[config.mk]
export PLATFORM = asap7
export DESIGN_NAME = cog_vidx
export DESIGN_NICKNAME = d
export VERILOG_FILES = /design/src/rtl/cog_vid_pkg.sv /design/src/rtl/cog_vid_fifo.sv /design/src/rtl/cog_vidx.sv
export SDC_FILE = /design/constraint.sdc
export NUM_CORES = 1
export LEC_CHECK = 0
export BUFFER_PORTS_ARGS = -buffer_cell BUFx2_ASAP7_75t_R
export CAP_MARGIN = 15
export CORE_UTILIZATION = 55
export CORNER = WC
export CTS_BUF_LIST = BUFx8_ASAP7_75t_R BUFx16f_ASAP7_75t_R
export DETAILED_ROUTE_END_ITERATION = 8
export GPL_TIMING_DRIVEN = 0
export MAX_ROUTING_LAYER = M5
export PLACE_DENSITY = 0.78
export SETUP_SLACK_MARGIN = 40.0
export SYNTH_ARGS = -nofsm -noshare
export SYNTH_HDL_FRONTEND = slang
export SYNTH_HIERARCHICAL = 1
export SYNTH_MINIMUM_KEEP_SIZE = 0
export SYNTH_SLANG_ARGS = --single-unit
[constraint.sdc]
# times in ps, capacitances in fF
create_clock -name clk_vid -period 680 [get_ports clk_vid]
set_input_delay 34 -clock clk_vid [delete_from_list [all_inputs] [get_ports clk_vid]]
set_output_delay 34 -clock clk_vid [all_outputs]
set_load 0.5 [all_outputs]
[src/rtl/cog_vid_pkg.sv]
// cog_vid_pkg: mode encodings and pixel shift helper for the cog video generator
package cog_vid_pkg;

    localparam logic [1:0] VID_1BPP = 2'b00;
    localparam logic [1:0] VID_2BPP = 2'b01;
    localparam logic [1:0] VID_8BPP = 2'b10;

    function automatic logic [3:0] vid_shift(input logic [1:0] mode);
        return (mode == VID_1BPP) ? 4'd1 : (mode == VID_8BPP) ? 4'd8 : 4'd2;
    endfunction

endpackage

[src/rtl/cog_vid_fifo.sv]
// cog_vid_fifo: registered-output-free synchronous FIFO, no fall-through, full blocks push
module cog_vid_fifo #(
    parameter int DEPTH = 4,
    parameter int DW    = 64
) (
    input  logic                       clk,
    input  logic                       rst,
    input  logic                       push,
    input  logic                       pop,
    input  logic [DW-1:0]              din,
    output logic [DW-1:0]              dout,
    output logic                       full,
    output logic                       empty,
    output logic [$clog2(DEPTH+1)-1:0] level
);

    localparam int AW = $clog2(DEPTH);
    localparam int LW = $clog2(DEPTH + 1);

    logic [DW-1:0] mem_q [DEPTH];
    logic [AW-1:0] wr_ptr_q, rd_ptr_q;
    logic [LW-1:0] level_q;
    logic          push_ok, pop_ok;

    assign full    = (level_q == LW'(DEPTH));
    assign empty   = (level_q == '0);
    assign push_ok = push & ~full;
    assign pop_ok  = pop & ~empty;
    assign dout    = mem_q[rd_ptr_q];
    assign level   = level_q;

    // storage array, written only on an accepted push
    always_ff @(posedge clk) begin
        if (push_ok) mem_q[wr_ptr_q] <= din;
    end

    // pointers wrap naturally since DEPTH is a power of two
    always_ff @(posedge clk) begin
        if (rst) begin
            wr_ptr_q <= '0;
            rd_ptr_q <= '0;
            level_q  <= '0;
        end else begin
            if (push_ok) wr_ptr_q <= wr_ptr_q + AW'(1);
            if (pop_ok) rd_ptr_q <= rd_ptr_q + AW'(1);
            level_q <= level_q + LW'(push_ok) - LW'(pop_ok);
        end
    end

endmodule

[src/rtl/cog_vidx.sv]
// cog_vidx: cog video generator - frame/pixel timing, pixel shifter, colour select, pin lane output
module cog_vidx
    import cog_vid_pkg::*;
#(
    parameter int DEPTH  = 4,
    parameter int PCLK_W = 8,
    parameter int FCLK_W = 12,
    parameter int PIN_W  = 32,
    localparam int GW    = (PIN_W / 8 > 1) ? $clog2(PIN_W / 8) : 1,
    localparam int LW    = $clog2(DEPTH + 1)
) (
    input  logic              clk_vid,
    input  logic              res,
    input  logic              cfg_en,
    input  logic [1:0]        cfg_mode,
    input  logic [PCLK_W-1:0] cfg_pclks,
    input  logic [FCLK_W-1:0] cfg_fclks,
    input  logic [7:0]        cfg_border,
    input  logic [7:0]        cfg_mask,
    input  logic [GW-1:0]     cfg_group,
    input  logic              wr_valid,
    output logic              wr_ready,
    input  logic [31:0]       wr_pixel,
    input  logic [31:0]       wr_color,
    output logic [LW-1:0]     level,
    output logic              frame_done,
    output logic              underrun,
    input  logic              underrun_clr,
    output logic [PIN_W-1:0]  pin_out
);

    logic [FCLK_W-1:0] set_q, set_d;
    logic [PCLK_W-1:0] cnt_q, cnt_d;
    logic [31:0]       pixels_q, pixels_d, colors_q, colors_d, col_sh;
    logic [7:0]        discrete_q, discrete_d, sel;
    logic              frame_done_q, frame_done_d, underrun_q, underrun_d;
    logic              new_set, new_cnt, full, empty, pop;
    logic [63:0]       fifo_dout;
    logic [1:0]        idx;

    cog_vid_fifo #(.DEPTH(DEPTH), .DW(64)) u_fifo (
        .clk   (clk_vid),
        .rst   (res),
        .push  (wr_valid),
        .pop   (pop),
        .din   ({wr_pixel, wr_color}),
        .dout  (fifo_dout),
        .full  (full),
        .empty (empty),
        .level (level)
    );

    assign wr_ready   = ~full;
    assign new_set    = (set_q == FCLK_W'(1));
    assign new_cnt    = (cnt_q == PCLK_W'(1));
    assign pop        = cfg_en & new_set & ~empty;
    assign idx        = (cfg_mode == VID_1BPP) ? {1'b0, pixels_q[0]} : pixels_q[1:0];
    assign col_sh     = colors_q >> {idx, 3'b000};
    assign sel        = (cfg_mode == VID_8BPP) ? pixels_q[7:0] : col_sh[7:0];
    assign frame_done = frame_done_q;
    assign underrun   = underrun_q;
    assign pin_out    = cfg_en ? (PIN_W'(discrete_q & cfg_mask) << {cfg_group, 3'b000}) : '0;

    // timing counters, frame load, pixel shift and colour select next-state
    always_comb begin
        set_d        = FCLK_W'(1);
        cnt_d        = PCLK_W'(1);
        pixels_d     = pixels_q;
        colors_d     = colors_q;
        discrete_d   = discrete_q;
        frame_done_d = 1'b0;
        underrun_d   = (cfg_en & new_set & empty) | (underrun_q & ~underrun_clr);
        if (cfg_en) begin
            set_d        = new_set ? cfg_fclks : set_q - FCLK_W'(1);
            cnt_d        = (new_set | new_cnt) ? cfg_pclks : cnt_q - PCLK_W'(1);
            frame_done_d = new_set;
            discrete_d   = sel;
            if (new_set) begin
                pixels_d = empty ? 32'd0 : fifo_dout[63:32];
                colors_d = empty ? {4{cfg_border}} : fifo_dout[31:0];
            end else if (new_cnt) begin
                pixels_d = pixels_q >> vid_shift(cfg_mode);
            end
        end
    end

    // state registers with synchronous reset
    always_ff @(posedge clk_vid) begin
        if (res) begin
            set_q        <= FCLK_W'(1);
            cnt_q        <= PCLK_W'(1);
            pixels_q     <= '0;
            colors_q     <= '0;
            discrete_q   <= '0;
            frame_done_q <= 1'b0;
            underrun_q   <= 1'b0;
        end else begin
            set_q        <= set_d;
            cnt_q        <= cnt_d;
            pixels_q     <= pixels_d;
            colors_q     <= colors_d;
            discrete_q   <= discrete_d;
            frame_done_q <= frame_done_d;
            underrun_q   <= underrun_d;
        end
    end

endmodule
== Word-level counts from Yosys, hierarchy flattened ==
Memory sizes are Yosys's and may differ from the RTL's. A register that Yosys moved wholly into a read port is not among the register bits.
Index checks and enable logic that the tools add are counted.

* $add $sub $neg: 6
* Equality and inequality tests: 4
* Shifts and indexed selects: 3
* Multiplexer cells: 15
* Bitwise operators: 13
* Reduce and logical (&&, ||, !) cells: 6

{| class="wikitable"
|+ Operators with widths
! kind !! count
|-
| 32-bit 2-to-1 mux || 5
|-
| 8-bit by 5-bit << shifter with 32-bit output || 1
|-
| 32-bit by 4-bit right shift with 32-bit output || 1
|-
| 32-bit by 5-bit right shift with 8-bit output || 1
|-
| 8-bit 2-to-1 mux || 2
|-
| 12-bit by 1-bit == test with 1-bit output, second input constant || 1
|-
| 12-bit 2-to-1 mux || 1
|-
| 12-bit by 1-bit subtractor with 12-bit output, second input constant || 1
|-
| 8-bit AND || 1
|-
| 8-bit by 1-bit == test with 1-bit output, second input constant || 1
|-
| 4-bit 2-to-1 mux || 2
|-
| 8-bit by 1-bit subtractor with 8-bit output, second input constant || 1
|-
| 1-bit AND || 6
|-
| 2-bit 2-to-1 mux || 3
|-
| 2-bit by 1-bit adder with 2-bit output, second input constant || 2
|-
| 1-bit NOT || 4
|-
| 2-bit AND reduction || 2
|-
| 3-bit by 1-bit adder with 3-bit output || 1
|-
| 3-bit == test, second input constant || 1
|-
| 3-bit logical NOT || 1
|-
| 3-bit by 1-bit subtractor with 3-bit output || 1
|-
| 2-bit == test, second input constant || 1
|-
| 2-bit logical NOT || 1
|-
| 1-bit 2-to-1 mux || 2
|-
| other kinds (3) || 4
|}

* Bits in registers: 101
* Bits in writable memories: 256
* Bits of input ports: 109
* Output and inout port bits: 38
* Word-level logic and storage cells: 58
* Memories kept: 1

{| class="wikitable"
|+ Memories
! name !! words !! width !! rd ports !! clocked after memory_dff !! wr ports !! line !! RTL
|-
| u_fifo.mem_q || 4 || 64 || 1 || 1 || 1 || cog_vid_fifo.sv:20 || <nowiki>logic [DW-1:0] mem_q [DEPTH];</nowiki>
|}

== Logic depth before layout (Yosys ltp) ==
* Depth in word-level cells: 6
* Mapped depth: 14
* Depth with buffers taken out: 10

== Hierarchy ==
Netlist, hierarchy kept.

{| class="wikitable"
|+ Modules (own cells, without submodules)
! module !! times used !! cells each !! area each (um^2) !! seq. area each (um^2)
|-
| cog_vid_fifo || 1 || 1385 || 177.541 || 77.274
|-
| cog_vidx || 1 || 751 || 88.340 || 27.410
|}

== Worst setup path after synthesis ==
No wires, ideal clock.

* Path type: flip-flop to flip-flop
* From: register set_q[8]
* To: register u_fifo.level_q[2], in the netlist u_fifo/level[2]
* Library setup time: 29.1 ps
* Data arrival time: 661.8 ps
* Data required time: 650.9 ps
* Slack: -10.9 ps
* Stages on the path, launching flop included: 14
* Path buffers: 3
* Period minus slack after synthesis: 690.9 ps
* Cell sequence: DFFHQNx1 > AND4x2 > AND4x2 > BUFx8 > BUFx12f > BUFx3 > AND3x1 > INVx1 > OR2x2 > AO21x1 > FAx1 > XNOR2x2 > XNOR2x2 > NOR2x1

* Word-level cells in the longest chain between the ends: 5

{| class="wikitable"
|+ Ends and longest elaborated chain
! item !! line !! RTL
|-
| start: declaration || cog_vidx.sv:32 || <nowiki>logic [FCLK_W-1:0] set_q, set_d;</nowiki>
|-
| start signal: assignment || cog_vidx.sv:98 || <nowiki>set_q <= set_d;</nowiki>
|-
| 12-bit by 1-bit == test with 1-bit output || cog_vidx.sv:54 || <nowiki>assign new_set = (set_q == FCLK_W'(1));</nowiki>
|-
| 1-bit AND (2 in a row) || cog_vidx.sv:56 || <nowiki>assign pop = cfg_en & new_set & ~empty;</nowiki>
|-
| named net pop || cog_vidx.sv:37 || <nowiki>logic new_set, new_cnt, full, empty, pop;</nowiki>
|-
| 1-bit AND || cog_vid_fifo.sv:28 || <nowiki>assign pop_ok = pop & ~empty;</nowiki>
|-
| 3-bit by 1-bit subtractor with 3-bit output || cog_vid_fifo.sv:46 || <nowiki>level_q <= level_q + LW'(push_ok) - LW'(pop_ok);</nowiki>
|-
| end signal: assignment || cog_vid_fifo.sv:46 ||
|-
| end: declaration || cog_vid_fifo.sv:22 || <nowiki>logic [LW-1:0] level_q;</nowiki>
|}

The timed path passes the listed nets, and every way through them passes these cells.
A chain may end at the register's enable or synchronous reset.

== Worst setup path in the final report ==
* From: register set_q[2]
* To: register u_fifo.level_q[2], in the netlist u_fifo/level[2]

The elaborated chain is that of the path after synthesis.

==> results.ini <==
[floorplan]
dieArea_um2=575.3
start_util_pct=55.45
die_h_um=23.99
die_w_um=23.99
io-pin-count=147
num_rows=81
core_um2=479.5

[grt]
grt_max_degree=24
grt_pass1_wl_mm=9.529
grt.total_usage_pct=16.35
first_global_vias=18780
overflow=0

[setup_path]
worstPathCellList=AND3x2 > AND4x2 > BUFx12f > BUFx12f > BUFx12f > AND3x4 > INVx3 > OR2x2 > AO21x1 > FAx1 > XNOR2x2 > XNOR2x2 > NOR2x1
r2r_end=u_fifo/level[2]
path_class=flip-flop to flip-flop
crit_path_start_kind=flip-flop
startpoint=set_q[2]
cp_num_cells=13
reg2reg_depth=13
cp_num_buf_inv=4
worst_setup_path_end_kind=flip-flop
cp_top_family=simple AND/OR/NAND/NOR gates
path_max_fanout=4
ff2ff_setup_slack_ps=52
critPathSlowestCell=DFFHQNx1
max_stage_delay_ps=97
r2r_start=set_q[2]
crit_path_end=u_fifo/level[2]
crit_required_ps=786
worstPathArrival_ps=734
crit_path_frequent_cell=BUFx12f

[layout]
diodes=0
area_growth_pct=17.79
num-fill-cells=2373
drive_gt1_share_pct=39.02
stdcell_count=2802
fin_nets=2735

[clock_network]
cts_tree=done
worstSkewPairLatency_ps=134
cts_sinks=359
clock_path_buffers=3
cts_max_level=1
clk_pin_slew_ps=23
cts-root-buf=BUFx8
cts_buffers=21

[pwr]
clkPwrFrac_pct=14.0
p_comb_share_pct=43.5
ir_drop_mv=4.080
sw_frac_of_total_pct=32.44
intPower_uw=1681
p_leak_uw=3.957
p_sw_uw=809.1
p_seq_share_pct=42.4
power_density_mw_per_mm2=7965

[routing]
avgRoutedWirePerCell_um=2.200
postRouteWirelength_mm=6.164
vias_per_cell=7.290
ant_nets=0
drc=0
num_vias=20426
drtPass1Iterations=4
drtIter0Drc=446

[sta]
period_needed_ps=627.7
fin_ws_ps=52.27
worst_slew_pin_slew_ps=159.6
min_period_over_period_pct=92.31
finalHoldViolCount=0
slew_headroom_pct=50.14
max_freq_mhz=1593
final-max-slew-violation-count=0
rsz0062_at_grt=true
setup_viol=0
fin_worst_skew_ps=14.56

[yosys]
synth_cell_type_count=37
synth_comb_area_leader=compound AO/OA/AOI/OAI gates
syn-cell-area_um2=265.9
synth_compound_area_share_pct=31.77
syn-num-nets=2246
synth_area_leaders=DFFHQNx1 (39%), AO21x1 (14%), NOR2x1 (6.7%)
synthXorXnorAreaFrac_pct=0.7842
syn_inst=2136
synth_top_area_share_pct=39.37
yosys.area.top_type=DFFHQNx1
synth-seq-cells=359
postSynthAreaPerCell_um2=0.1245
synthSimpleGateAreaFrac_pct=16.86
yosysWarnings=33
synth_fa_ha_area_share_pct=0.07677
ys_seq_area_share_pct=39.37

[job]
drv_cap=0

[place]
place_congestion=0.6876
hpwlAfterDp_mm=4.403
place_ws_ps=-25.52
io_buffer_count=144
placed_cells=2442

[run_status]
status=finished, final reports clean

[hold_path]
min_path_type=input pin to flip-flop

## cell type report
| type | instances | area [µm²] | share of cell area, % |
|---|---|---|---|
| plain buffers | 237 | 21.91 | 6.997 |
| clock buffers | 24 | 6.969 | 2.225 |
| clock inverters | 14 | 1.050 | 0.3352 |
| inverters | 185 | 8.136 | 2.598 |
| multi-input cells | 1355 | 131.7 | 42.06 |
| flip-flops and latches | 359 | 104.7 | 33.43 |
| well taps | 162 | 4.724 | 1.508 |
| repair buffers | 466 | 33.97 | 10.85 |
## worst reg2reg max path, stage delays in order, from the launching register on
cell and delay, ps:
DFFHQNx1 97, AND3x2 57, AND4x2 70, BUFx12f 35, BUFx12f 23, BUFx12f 23
AND3x4 48, INVx3 15, OR2x2 39, AO21x1 40, FAx1 37, XNOR2x2 63
XNOR2x2 41, NOR2x1 15
## repair_timing
item / CTS / global route
pin swaps: 4 / 2
hold buffers: 306 / 1
endpoints found under the hold margin: 288 / 2
endpoints found under the setup margin: 2 / 1
setup buffers: 13 / 2
cloned: 0 / 0
gates resized for setup: 5 / 2
## Yosys cell counts
master    instances
AND2x2           56
BUFx6f           19
AND5x2            1
OA21x2           18
OR3x1            21
AO21x2           56
AO21x1          437
BUFx2           160
AOI211x1          3
AND4x1            6
BUFx4f            8
NAND2x2           1
BUFx8             1
AND3x1           73
XOR2x2            2
OA31x2            1
NAND3x1           1
OA211x2         134
AND5x1            8
AO32x1           30
FAx1              1
OR2x2             2
OAI22x1           1
AO221x1           8
DFFHQNx1        359
AND4x2            3
BUFx5             4
INVx1           185
BUFx12f           9
OAI21x1          15
NOR2x1          203
OR2x4             1
NOR2x2            1
XNOR2x2          11
NAND2x1         126
AOI21x1         135
BUFx3            36
## stage by stage
step           hold slack, ps  area (µm²)  utilization [%]  power, µW  TNS, ps
6_report                8.772       313.2            65.32       2494        0
5_1_grt                 3.327       313.2            65.32       2572        0
4_1_cts                0.5847       312.9            65.26       2482        0
3_5_place_dp            74.80       281.5            58.72       2065   -25.52
3_3_place_gp            74.28       281.5            58.72       2050   -19.64
2_1_floorplan           26.76       266.3                -       1924        0
## power groups by stage
stage               Combinational [µW]  Sequential, µW  Clock, µW
global placement                   977            1070          0
finish                            1090            1060        350
global route                      1140            1070        365
floorplan                          865            1060          0
CTS                               1070            1060        351
detailed placement                 988            1080          0
## cell usage in the layout (no fill, tap or decap), drive strengths merged
cell and n:
BUF 727, AO21 493, DFFHQN 359, NOR2 204
INV 199, AOI21 135, OA211 134, NAND2 127
AND3 73, AND2 56, AO32 30, OR3 21
OA21 18, OAI21 15, XNOR2 11, AND5 9
AND4 9, AO221 8, AOI211 3, OR2 3
XOR2 2, NAND3 1, OA31 1, OAI22 1
FA 1
## logic make-up (layout without fill, tap and decap cells)
group,Yosys count,in the layout
flip-flops,359,359
buffers and inverters,422,926
adder cells (fa/ha/maj),1,1
XOR/XNOR,13,13
AO/OA/AOI/OAI,838,838
AND/OR/NAND/NOR,503,503
## registers in the layout (all words and copies together), names as in the netlist, named ones only
register	cells
u_fifo/rd_ptr_q	2
cnt_q	8
set_q	12
u_fifo/wr_ptr_q	2
u_fifo/mem_q	256
u_fifo/level	3
pixels_q	32
underrun	1
colors_q	32
discrete_q	8
frame_done	1
## per-layer routing
metal	GRT usage, %	up-vias	wire length [µm]
M2	30.29	10886	2312
M5	1.758	0	109
M4	2.661	102	717
M1	-	8168	-
M7	-	-	0
M6	-	0	0
M3	26.11	1270	3025
## how the worst min path moves through the flow
stage / start / end / depth (start not counted)
global route: cfg_fclks[7] / set_q[7] / 4
detailed placement: cfg_fclks[0] / set_q[0] / 2
CTS: wr_pixel[1] / u_fifo/mem_q[3][33] / 4
finish: cfg_fclks[7] / set_q[7] / 4
global placement: cfg_fclks[0] / set_q[0] / 2
floorplan: res / u_fifo/level[1] / 1
Power figures use the tool's default switching activity.
